**config.mk**
```make
export PLATFORM = asap7
export DESIGN_NAME = hdlc_tx_framer
export DESIGN_NICKNAME = d
export VERILOG_FILES = /design/src/rtl/hdlc_tx_framer.sv
export SDC_FILE = /design/constraint.sdc
export NUM_CORES = 1
export LEC_CHECK = 0
export ABC_AREA = 1
export ABC_CLOCK_PERIOD_IN_PS = 360
export BUFFER_PORTS_ARGS = -buffer_cell BUFx2_ASAP7_75t_R
export CORE_MARGIN = 1.2
export CORE_UTILIZATION = 62
export CORNER = TC
export CTS_BUF_LIST = BUFx8_ASAP7_75t_R
export CTS_CLUSTER_DIAMETER = 25
export DETAILED_ROUTE_END_ITERATION = 6
export GPL_TIMING_DRIVEN = 1
export PLACE_DENSITY = 0.84
export SLEW_MARGIN = 5
export SYNTH_ARGS = -nofsm -noshare
export SYNTH_HDL_FRONTEND = slang
export SYNTH_SLANG_ARGS = --single-unit
```
**constraint.sdc**
```tcl
# times in ps, capacitances in fF
create_clock -name Clk -period 360 [get_ports Clk]
set_input_delay 0 -clock Clk [delete_from_list [all_inputs] [get_ports Clk]]
set_output_delay 0 -clock Clk [all_outputs]
set_load 1 [all_outputs]
```
**src/rtl/hdlc_tx_framer.sv**
```systemverilog
// rtl/hdlc_tx_framer.sv - HDLC bit-level transmit framer: flags, zero stuffing, abort, idle ones
module hdlc_tx_framer #(
  parameter int STUFF_RUN  = 5,
  parameter int ABORT_ONES = 7
) (
  input  logic       Clk,
  input  logic       Rst,
  input  logic       TxEN,
  input  logic       Tx_ValidFrame,
  input  logic       Tx_DataAvail,
  input  logic [7:0] Tx_Data,
  input  logic       Tx_AbortFrame,
  output logic       Tx_RdBuff,
  output logic       Tx,
  output logic       Tx_Busy,
  output logic       Tx_Done,
  output logic       Tx_AbortedTrans
);

  typedef enum logic [2:0] {IDLE, OPEN, DATA, CLOSE, ABORT} txState_t;

  localparam logic [7:0] FLAG      = 8'h7E;
  localparam logic [2:0] STUFF_AT  = 3'(STUFF_RUN);
  localparam logic [3:0] ABORT_END = 4'(ABORT_ONES + 1);

  txState_t   state, stateNext;
  logic [3:0] bitCnt, bitCntNext;
  logic [2:0] onesCnt, onesCntNext;
  logic [7:0] shreg, shregNext;
  logic       abortPend, abortPendNext;
  logic       txNext, rdBuffNext, doneNext, abortedNext;
  logic       inFrame, endOfByte;

  always_ff @(posedge Clk or negedge Rst) begin
    if (!Rst) begin
      state           <= IDLE;
      bitCnt          <= 4'd0;
      onesCnt         <= 3'd0;
      shreg           <= 8'h00;
      abortPend       <= 1'b0;
      Tx              <= 1'b1;
      Tx_RdBuff       <= 1'b0;
      Tx_Busy         <= 1'b0;
      Tx_Done         <= 1'b0;
      Tx_AbortedTrans <= 1'b0;
    end else begin
      state           <= stateNext;
      bitCnt          <= bitCntNext;
      onesCnt         <= onesCntNext;
      shreg           <= shregNext;
      abortPend       <= abortPendNext;
      Tx              <= txNext;
      Tx_RdBuff       <= rdBuffNext;
      Tx_Busy         <= (stateNext != IDLE);
      Tx_Done         <= doneNext;
      Tx_AbortedTrans <= abortedNext;
    end
  end

  // Each segment decides its successor on the edge that emits its last bit,
  // so the next segment's first bit follows with no gap on the line.
  always_comb begin
    stateNext     = state;
    bitCntNext    = bitCnt;
    onesCntNext   = onesCnt;
    shregNext     = shreg;
    abortPendNext = abortPend;
    txNext        = Tx;
    rdBuffNext    = 1'b0;
    doneNext      = 1'b0;
    abortedNext   = 1'b0;
    endOfByte     = 1'b0;
    inFrame       = (state == OPEN) || (state == DATA) || (state == CLOSE);

    if (state == IDLE) begin
      abortPendNext = 1'b0;
    end else if (inFrame && Tx_AbortFrame) begin
      abortPendNext = 1'b1;
    end

    if (TxEN) begin
      if (inFrame && abortPend) begin
        stateNext     = ABORT;
        bitCntNext    = 4'd1;
        txNext        = 1'b0;
        abortPendNext = 1'b0;
      end else begin
        case (state)
          IDLE: begin
            txNext = 1'b1;
            if (Tx_ValidFrame) begin
              stateNext  = OPEN;
              bitCntNext = 4'd0;
            end
          end
          OPEN: begin
            txNext     = FLAG[bitCnt[2:0]];
            bitCntNext = bitCnt + 4'd1;
            if (bitCnt == 4'd7) begin
              bitCntNext = 4'd0;
              if (Tx_DataAvail) begin
                shregNext   = Tx_Data;
                rdBuffNext  = 1'b1;
                onesCntNext = 3'd0;
                stateNext   = DATA;
              end else if (!Tx_ValidFrame) begin
                stateNext = IDLE;
              end
            end
          end
          DATA: begin
            if (onesCnt == STUFF_AT) begin
              txNext      = 1'b0;
              onesCntNext = 3'd0;
              endOfByte   = (bitCnt == 4'd8);
            end else begin
              txNext      = shreg[0];
              shregNext   = {1'b0, shreg[7:1]};
              bitCntNext  = bitCnt + 4'd1;
              onesCntNext = shreg[0] ? onesCnt + 3'd1 : 3'd0;
              endOfByte   = (bitCnt == 4'd7) && (onesCntNext != STUFF_AT);
            end
            if (endOfByte) begin
              bitCntNext = 4'd0;
              if (Tx_DataAvail) begin
                shregNext  = Tx_Data;
                rdBuffNext = 1'b1;
              end else if (!Tx_ValidFrame) begin
                stateNext = CLOSE;
              end else begin
                stateNext = ABORT;
              end
            end
          end
          CLOSE: begin
            if (bitCnt == 4'd8) begin
              txNext     = 1'b1;
              doneNext   = 1'b1;
              bitCntNext = 4'd0;
              stateNext  = IDLE;
            end else begin
              txNext     = FLAG[bitCnt[2:0]];
              bitCntNext = bitCnt + 4'd1;
            end
          end
          ABORT: begin
            if (bitCnt == ABORT_END) begin
              txNext      = 1'b1;
              abortedNext = 1'b1;
              bitCntNext  = 4'd0;
              stateNext   = IDLE;
            end else begin
              txNext     = (bitCnt != 4'd0);
              bitCntNext = bitCnt + 4'd1;
            end
          end
          default: begin
            stateNext = IDLE;
            txNext    = 1'b1;
          end
        endcase
      end
    end
  end

endmodule

```
Word-level counts from Yosys, hierarchy flattened:

Memories as Yosys holds them, arrays and structs flattened.
Cells that the tools add are included.

* flip-flop bits (word level): 24
* memory bits (read-only): 8
* bits of input ports: 14
* output and inout bits: 5
* logic and storage cells: 96
* memories kept: 1

Memories
* (no name shown): words 8, width 1, rd ports 1, clocked after memory_dff 0, wr ports 0, line 142 `txNext = FLAG[bitCnt[2:0]];`

* add/subtract/negate cells: 2
* magnitude comparators: 1
* equality and inequality tests: 12
* mux-type cells: 56
* bitwise operators: 1
* reduce and logical (&&, ||, !) cells: 13

Operators with widths (count)
* $mux 3: 14
* $mux 8: 5
* $mux 1: 25
* $mux 4: 6
* $pmux 4 s4: 1
* $pmux 8 s2: 1
* $pmux 3 s4: 1
* $eq 3x2->1 const B: 2
* $eq 3x3->1 const B: 2
* $pmux 3 s2: 1
* $reduce_and 5->1: 1
* $reduce_bool 5->1: 1
* $add 4x1->4 const B: 1
* $eq 4x3->1 const B: 1
* $eq 4x4->1 const B: 1
* $lt 3x4->1 const B: 1
* $ne 4x3->1 const B: 1
* $pmux 1 s4: 1
* $reduce_and 4->1: 1
* $reduce_bool 4->1: 1
* $add 3x1->3 const B: 1
* $eq 3x1->1 const B: 1
* $logic_and 1x1->1: 3
* $logic_not 3->1: 1
* 10 further kinds: 11

Logic depth before layout (Yosys ltp):

Gate-level depths: netlist (run 1).

* depth in word-level cells: 13
* gate-level depth with buffers: 11
* depth with buffers taken out: 10

Worst setup path before layout (run 1):

Ideal clock, no wire load.

* kind: register -> register
* start: register state[1]
* end: register bitCnt[0]
* library setup time: 24.7 ps
* data arrival time: 287.8 ps
* data required time: 335.3 ps
* path slack: 47.5 ps
* stages on the path, launching flop included: 9
* path buffers: 2
* clock period less this slack: 312.5 ps
* cells stage by stage: DFFASRHQNx1 -> INVx2 -> AND3x1 -> BUFx2 -> AND3x1 -> BUFx5 -> AOI21x1 -> AND2x2 -> AOI21x1

* longest elaborated chain between the ends: 6
* elaborated cells between the ends (all ways): 15
* classes of those cells: 6 x eq/ne; 2 x mux; 7 x reduce/logical

Ends and longest elaborated chain
* start, declared: line 26 `txState_t state, stateNext;`
* start signal, assigned: line 47 `state <= stateNext;`
* $eq 3x1->1 / $eq 3x2->1 (equally long branches): line 73, 88
* $logic_or 1x1->1 (2 in a row): line 73 `inFrame = (state == OPEN) || (state == DATA) || (state == CLOSE);`
* $logic_and 1x1->1: line 82 `if (inFrame && abortPend) begin`
* $ne 4x3->1 (no line), or another cell as far along
* $reduce_and 4->1 (no line)
* end signal, assigned: line 48 `bitCnt <= bitCntNext;`
* end, declared: line 27 `logic [3:0] bitCnt, bitCntNext;`

Parallel ways exist; a longest one is shown, timed or not.
A chain may end at the register's enable or synchronous reset.

Worst setup path in the final report (run 1):

* start: register onesCnt[1]
* end: register shreg[3]

* longest elaborated chain between the ends: 10
* elaborated cells between the ends (all ways): 13
* classes of those cells: 1 x add/sub; 2 x eq/ne; 9 x mux; 1 x reduce/logical

Ends and longest elaborated chain
* start, declared: line 28 `logic [2:0] onesCnt, onesCntNext;`
* start signal, assigned: line 49 `onesCnt <= onesCntNext;`
* $add 3x1->3: line 120 `onesCntNext = shreg[0] ? onesCnt + 3'd1 : 3'd0;`
* $mux 3: line 120
* $ne 3x3->1: line 121 `endOfByte = (bitCnt == 4'd7) && (onesCntNext != STUFF_AT);`
* $logic_and 1x1->1: line 121
* $mux 1: line 112 `if (onesCnt == STUFF_AT) begin`
* $mux 1: line 88 `case (state)`
* $mux 1: line 82
* $mux 1: line 81 `if (TxEN) begin`
* $mux 8 (*): line 123 `if (endOfByte) begin`
* $pmux 8 s2 (*): line 88
* end signal, assigned: line 50 `shreg <= shregNext;`
* end, declared: line 29 `logic [7:0] shreg, shregNext;`

Mark *: on every way between the ends. The rest lies on a longest branch, timed or not. The select of a mux whose other input is x is not followed.

==> out/qor.yml, run 1 <==
status: "completed"
reg2reg_slack_ps: 27
clock_sinks: 24
synth_fa_ha_area_frac: 0
synth_warnings: 1
setup.worst_path.class: "reg2reg"
cp-start-kind: "register"
grt_max_degree: 25
grt_pass1_wl_um: 891
io_pins: 19
yosys.area_share.simple: 0.3175
cp_max_fo: 8
drc: 0
min-delay-path-class: "in2reg"
syn_area_um2: 29.12
vias: 2088
peakVddDrop_v: 0.003597
ys_top_cells_by_area: "DFFASRHQNx1 31%, NAND2x1 11%, OAI21x1 8.8%, NOR2x1 6.6%, INVx1 5.4%"
path_buf_inv: 1
ys_seq_area_frac: 0.3125
drive_gt1_frac: 0.2662
final_area_um2: 33.96
critPathTopFamily: "simple AND/OR/NAND/NOR gates"
postSynthCellCount: 235
synthFlopType: "DFFASRHQNx1"
yosys.area.top_type: "DFFASRHQNx1"
setup_tns_ps: 0
reg2reg_to: "shreg[3]$_DFFE_PN0P_"
portBuffers: 18
wl_m3_um: 257
hold_viol: 0
ys_types: 31
finalPower_w: 0.0005250
hold_buffers: 15
cp.required_ps: 387
gp_congestion: 0.5519
arrival_ps: 360
yosys.area.top_type_share: 0.3125
reg2regPathDepth: 8
wl_m4_um: 51
dpl_cell_area_um2: 32.34
timing.rr.start: "onesCnt[1]$_DFFE_PN0P_"
setup-violations-final: 0
cts_root_buf: "BUFx8"
cp-endpoint: "shreg[3]$_DFFE_PN0P_"
endpoint_kind: "register"
post-cts-setup-buffer-count: 0
finalMaxSlewViolations: 0
first_pass_iters: 2
cts_tree: "done"
p_leak_nw: 24.70
min_from: "Tx_DataAvail"
synth_comb_area_leader: "simple AND/OR/NAND/NOR gates"
path_cells: "INVx2, NOR3x1, NAND2x1, AND3x1, NOR2x2, NAND2x1, NAND2x1, OAI21x1"
postRouteAntennaNets: 0
fin_skew_ps: 1.790
synth-xor-area-share: 0.005508
cp_slowest_stage_delay_ps: 81
postCtsResizedCells: 0
rsz0062_at_grt: "false"
cts_buffers: 3
whs_path_depth: 4
insertion_delay_ps: 45
place_hpwl_um: 409.1
die_w_um: 9.252
nets: 309
drt-initial-drc-count: 53
die_h_um: 9.252
overflow: 0
drt-m2-wl_um: 195
htree_levels: 1
wl_um: 520
rows: 24
fin_crit_sh: 0.9256
clk_pin_slew_ps: 16
fmax_mhz: 3001
grt_pass1_vias: 1967
startpoint: "onesCnt[1]$_DFFE_PN0P_"
ys_ff_latch: 24
syn_avg_cell_area_um2: 0.1239
p_per_area_mw_per_mm2: 15460
synth_compound_area_frac: 0.2484
area_delta_synth_final_pct: 16.63
worst_pin_slew_ps: 104.1
min_period_ps: 333.2
drv_cap: 0
crit_top_cell: "NAND2x1"
synth_common_cells: "36 x INVx1, 36 x NAND2x1, 24 x DFFASRHQNx1, 22 x NOR2x1, 22 x OAI21x1"
ctsLongestPathBuffers: 2
core-area_um2: 44.09
worst-path-stages: 8
diodes: 0
cpMaxStageDelayCell: "DFFASRHQNx1"
routedWlPerCell_um: 1.525
dieArea_um2: 85.60
vias_per_cell: 6.123
slew_headroom: 0.6748
initial_core_util: 0.6604
track_usage: 0.07856
synthArstFlopShare: 1.000
metrics by stage:
step	instances	utilization	setup WS [ps]	hold WS (ps)
2_1_floorplan	258	-	47.50	-26.67
3_3_place_gp	323	0.7335	28.88	19.36
3_5_place_dp	323	0.7335	25.82	19.54
4_1_cts	341	0.7702	29.80	4.442
5_1_grt	341	0.7702	11.94	6.215
6_report	341	0.7702	26.80	4.813
logic make-up after synthesis:
group,after synthesis
simple gates,92
flops,24
buf+inv,53
xor+xnor,1
other cells,1
compound gates,64
worst min path at each step:
stage	slack, ps	end
2_1_floorplan	-27	Tx$_DFFE_PN1P_
3_3_place_gp	19	shreg[4]$_DFFE_PN0P_
3_5_place_dp	20	shreg[4]$_DFFE_PN0P_
4_1_cts	4	state[2]$_DFF_PN0_
5_1_grt	6	state[2]$_DFF_PN0_
6_report	5	state[2]$_DFF_PN0_
power by group:
| group | internal [W] | total, W | switching (W) | leakage (nW) |
|---|---|---|---|---|
| clock network | 0.0000285 | 0.0000513 | 0.0000228 | 0.716 |
| registers | 0.000113 | 0.000151 | 0.0000384 | 3.81 |
| logic | 0.000127 | 0.000322 | 0.000195 | 20.2 |
| total | 0.000268 | 0.000525 | 0.000257 | 24.7 |
state kept, by name, indices dropped and copies added (netlist names):
register         count
Tx                   1
Tx_AbortedTrans      1
Tx_Busy              1
Tx_Done              1
Tx_RdBuff            1
abortPend            1
bitCnt               4
onesCnt              3
shreg                8
state                3
placed cells by master, fill, tap and decap left out:
cell type,count
INVx1,36
NAND3x1,4
BUFx2,33
OAI22x1,9
AO21x1,14
NOR2x2,6
OA21x2,6
XOR2x2,1
AND3x4,1
INVx4,2
NAND2x2,3
OA211x2,2
NOR2x1,22
OR3x1,2
AND2x2,6
INVx3,1
INVx2,4
AND3x1,7
TIEHIx1,24
OAI21x1,22
NAND2x1,36
DFFASRHQNx1,24
BUFx8,3
AOI21x1,11
OR4x2,1
AND4x1,1
BUFx3,9
NOR3x1,3
layout make-up:
class / instances / area [um^2]
repair buffers: 42 / 3.193
well taps: 48 / 1.400
multi-input cells: 157 / 16.64
flip-flops and latches: 24 / 9.098
clock buffers: 3 / 0.5249
tie cells: 24 / 1.050
fillers: 211 / 10.13
inverters: 43 / 2.056
per-layer routing:
layer  GRT usage  up-vias  share of wire
M5       0.02096        0          0.031
M2        0.1886     1122           0.38
M4       0.01782       15          0.098
M1             -      839              -
M6             0        0              0
M7             0        -              0
M3        0.1537      112           0.49
tightest hold or removal path, delay by kind of cell:
family	cells	cell delay, ps
buffers and inverters	1	19
AND/OR/NAND/NOR	1	18
AO/OA/AOI/OAI	2	27
No activity file was read; power rests on OpenSTA's default activity.
==> run 2, diff against run 1 <==
==> constraint.sdc (replaced) <==
# times in ps, capacitances in fF
create_clock -name Clk -period 360 [get_ports Clk]
set_input_delay 54 -clock Clk [delete_from_list [all_inputs] [get_ports Clk]]
set_output_delay 54 -clock Clk [all_outputs]
set_load 1 [all_outputs]
==> run 2 against run 1 <==
Net effect: first-iteration DRC count fell by 25%; clock skew barely moved; non-clock buffer count fell by 15; final cell count fell by 4.4%; hold slack improved by 17 ps; sequential share of layout area rose by 0.89 points; sequential power barely moved; critical path type unchanged; critical endpoint unchanged.
==> out/qor.yml, run 2 (synthesis gave the netlist of run 1 again) <==
p_per_area_mw_per_mm2: 15840
final_core_util: 0.7454
cp.required_ps: 387
fillers: 221
status: "completed"
setup.worst_path.class: "reg2reg"
register_area_um2: 9.098
vias_per_cell: 6.294
postRouteAntennaNets: 0
drv_cap: 0
track_usage: 0.07526
cp_max_fo: 8
io_pins: 19
diodes: 0
insertion_delay_ps: 45
dpl_cell_area_um2: 32.34
gp_congestion: 0.5519
p_leak_nw: 23.68
drive_gt1_frac: 0.2266
area_delta_synth_final_pct: 12.87
overflow: 0
fin_skew_ps: 1.780
portBuffers: 18
regMostFlops: "shreg"
hold_buffers: 0
rsz0062_at_grt: "false"
vias: 2052
drc: 0
first_pass_iters: 2
worst_pin_slew_ps: 104.3
slew_headroom: 0.6741
clock_sinks: 24
die_w_um: 9.252
dpl.cell_count: 323
cts_root_buf: "BUFx8"
grt_max_degree: 25
die_h_um: 9.252
finalMaxSlewViolations: 0
cp-start-kind: "register"
routedWlPerCell_um: 1.518
setup_tns_ps: 0
setup-violations-final: 0
grt_pass1_vias: 1900
dieArea_um2: 85.60
place_hpwl_um: 409.1
min_period_ps: 330.9
hold_viol: 0
cts_tree: "done"
grt_pass1_wl_um: 857
arrival_ps: 358
nets: 294
peakVddDrop_v: 0.003576
cts_buffers: 3
fin_crit_sh: 0.9192
endpoint_kind: "register"
finalPower_w: 0.0005207
rows: 24
multi_input_area_um2: 16.64
wl_um: 495
core-area_um2: 44.09
htree_levels: 1
fmax_mhz: 3022
initial_core_util: 0.6604
reg_top3: "shreg: 8 flops, bitCnt: 4 flops"
ctsLongestPathBuffers: 2
drt-initial-drc-count: 40
postCtsResizedCells: 0
final_area_um2: 32.86
largest_register_ffs: 8
post-cts-setup-buffer-count: 0
min-delay-path-class: "in2async"
clk_pin_slew_ps: 16
fin_cells: 326
layout_common_cells: "36 x INVx1, 36 x NAND2x1, 24 x DFFASRHQNx1, 24 x TIEHIx1"
run 2: changes by cell type in the layout (fill, tap and decap cells not counted):
| cell | delta |
|---|---|
| BUFx2 | -15 |
run 2: path summary, 6_finish.rpt:
path,start,to,slack [ps],cells after the start
min in group Clk,TxEN,Tx$_DFFE_PN1P_,29,2
max in group asynchronous,Rst,Tx$_DFFE_PN1P_,287,1
setup reg to reg,onesCnt[1]$_DFFE_PN0P_,shreg[3]$_DFFE_PN0P_,29,8
hold / removal,Rst,shreg[5]$_DFFE_PN0P_,22,1
setup / recovery,onesCnt[1]$_DFFE_PN0P_,shreg[3]$_DFFE_PN0P_,29,8
hold reg to reg,Tx$_DFFE_PN1P_,Tx$_DFFE_PN1P_,58,1
run 2: area by class of cell:
cell class              count  area share
tie cells                  24     0.03194
repair buffers             27     0.06389
multi-input cells         157      0.5062
well taps                  48     0.04259
inverters                  43     0.06256
flip-flops and latches     24      0.2768
clock buffers               3     0.01597
run 2: per-stage QoR:
step                      hold slack (ps)  worst slack (ps)
after floorplan                     27.33             47.50
after global placement              57.55             28.88
after detailed placement            59.25             25.82
after CTS                           23.24             29.80
after global routing                23.90             13.40
final                               21.83             29.10
run 2: worst max-delay path, cell delays in order, from the launching register on:
cell and delay, ps:
DFFASRHQNx1 79, INVx2 20, NOR3x1 43, NAND2x1 37, AND3x1 45, NOR2x2 33, NAND2x1 23, NAND2x1 14
OAI21x1 13
run 2: routing by layer:
metal	wire, um	global-route usage	up-vias
M1	-	-	809
M2	186	0.1849	1108
M3	238	0.1436	120
M4	56	0.01829	15
M5	14	0.01901	0
M6	0	0	0
M7	0	0	-
run 2: power breakdown:
part / internal (W) / total [W] / switching, W
clock network: 0.0000285 / 0.0000510 / 0.0000225
registers: 0.000113 / 0.000151 / 0.0000382
logic: 0.000125 / 0.000318 / 0.000194
total: 0.000266 / 0.000521 / 0.000254
==> run 3, diff against run 2 <==
Settings changed: CORE_UTILIZATION 62 to 56, PLACE_DENSITY 0.84 to 0.77, REMOVE_ABC_BUFFERS set to 1.
==> run 3 against run 2 <==
Net effect: core utilization fell by 9.2 points; critical path depth rose by 1; sequential share of layout area rose by 0.12 points.
==> out/qor.yml, run 3 (synthesis gave the netlist of run 1 again) <==
cts_root_buf: "BUFx8"
critPathTopFamily: "simple AND/OR/NAND/NOR gates"
drt-m2-wl_um: 183
arrival_ps: 381
area_delta_synth_final_pct: 12.37
die_w_um: 9.610
reg2regPathDepth: 9
dpl_cell_area_um2: 32.19
wl_um: 470
largest_register_ffs: 8
die_h_um: 9.610
core-area_um2: 50.04
initial_core_util: 0.5819
hold_buffers: 0
postRouteAntennaNets: 0
fmax_mhz: 2939
ctsLongestPathBuffers: 2
path_buf_inv: 1
p_leak_nw: 23.26
register_area_um2: 9.098
vias_per_cell: 6.092
finalMaxSlewViolations: 0
peakVddDrop_v: 0.003247
track_usage: 0.06614
drt-initial-drc-count: 42
crit_top_cell: "NOR2x2"
place_hpwl_um: 374.5
min-delay-path-class: "in2async"
grt_max_degree: 25
gp_congestion: 0.5547
htree_levels: 1
post-cts-setup-buffer-count: 0
fin_cells: 327
fin_crit_sh: 0.9453
dpl.cell_count: 324
dieArea_um2: 92.35
endpoint_kind: "register"
fin_skew_ps: 2.184
io_pins: 19
status: "completed"
portBuffers: 18
reg2reg_slack_ps: 20
nets: 291
first_pass_iters: 2
cts_tree: "done"
cp_slowest_stage_delay_ps: 90
p_per_area_mw_per_mm2: 15660
setup.worst_path.class: "reg2reg"
overflow: 0
path_cells: "NOR2x2, NAND2x2, NOR2x2, OAI21x1, NAND2x1, AOI21x1, NOR2x2, INVx4, OAI21x1"
cp_max_fo: 8
insertion_delay_ps: 46
slew_headroom: 0.6622
clk_pin_slew_ps: 16
grt_pass1_vias: 1831
drive_gt1_frac: 0.2182
rsz0062_at_grt: "false"
drc: 0
regMostFlops: "shreg"
cpMaxStageDelayCell: "DFFASRHQNx1"
layout_common_cells: "36 x INVx1, 36 x NAND2x1, 24 x DFFASRHQNx1, 24 x TIEHIx1"
setup-violations-final: 0
hold_viol: 0
postCtsResizedCells: 0
cts_buffers: 3
wl_m4_um: 37
cp.required_ps: 400
wl_m3_um: 234
min_period_ps: 340.3
multi_input_area_um2: 16.64
cp-start-kind: "register"
postLayoutSetupSlackWorst_ps: 19.70
drv_cap: 0
rows: 26
diodes: 0
worst-path-stages: 9
vias: 1992
fillers: 268
worst_pin_slew_ps: 108.1
post-place-ws_ps: 21.81
clock_sinks: 24
final_area_um2: 32.72
routedWlPerCell_um: 1.437
grt_pass1_wl_um: 790
reg_top3: "shreg: 8 flops, bitCnt: 4 flops"
==> run 3: changes by cell type in the layout (fill, tap and decap cells not counted) <==
cell / delta
BUFx3: -3
==> run 3: path summary, 6_finish.rpt <==
path	start	end
max in group asynchronous	Rst	Tx$_DFFE_PN1P_
worst max register to register	bitCnt[0]$_DFFE_PN0P_	shreg[4]$_DFFE_PN0P_
worst min-delay path	Rst	Tx_Done$_DFF_PN0_
worst min register to register	Tx$_DFFE_PN1P_	Tx$_DFFE_PN1P_
worst max-delay path	bitCnt[0]$_DFFE_PN0P_	shreg[4]$_DFFE_PN0P_
min in group Clk	TxEN	Tx$_DFFE_PN1P_
==> run 3: final cells by class <==
type | instances | area share
Inverter | 43 | 0.06283
Sequential cell | 24 | 0.2781
Tap cell | 52 | 0.04635
Tie cell | 24 | 0.03209
Clock buffer | 3 | 0.01604
Multi-Input combinational cell | 157 | 0.5085
Timing Repair Buffer | 24 | 0.05615
==> run 3: worst register-to-register path, stage by stage, from the launching register on <==
cell	delay (ps)
DFFASRHQNx1	90
NOR2x2	40
NAND2x2	34
NOR2x2	17
OAI21x1	19
NAND2x1	21
AOI21x1	50
NOR2x2	31
INVx4	22
OAI21x1	13
==> run 3: per-stage QoR <==
step	util	setup TNS (ps)	total power (W)	hold WS (ps)
after detailed placement	0.6434	0	0.0004617	58.97
after floorplan	-	-140.9	0.0004192	27.33
after global placement	0.6434	0	0.0004601	58.32
final	0.6538	0	0.0005122	23.39
after CTS	0.6538	0	0.0005139	23.98
after global routing	0.6538	0	0.0005344	23.09
==> run 3: layer usage <==
metal,vias up,share of wire,track usage
M1,803,-,-
M2,1100,0.39,0.1540
M3,73,0.50,0.1325
M4,16,0.079,0.01542
M5,0,0.032,0.01889
M6,0,0,0
M7,-,0,0
==> run 3: power breakdown <==
part,total (W),internal (W),switching [W]
combinational,0.000303,0.000120,0.000183
sequential,0.000157,0.000113,0.0000440
clock,0.0000524,0.0000285,0.0000239
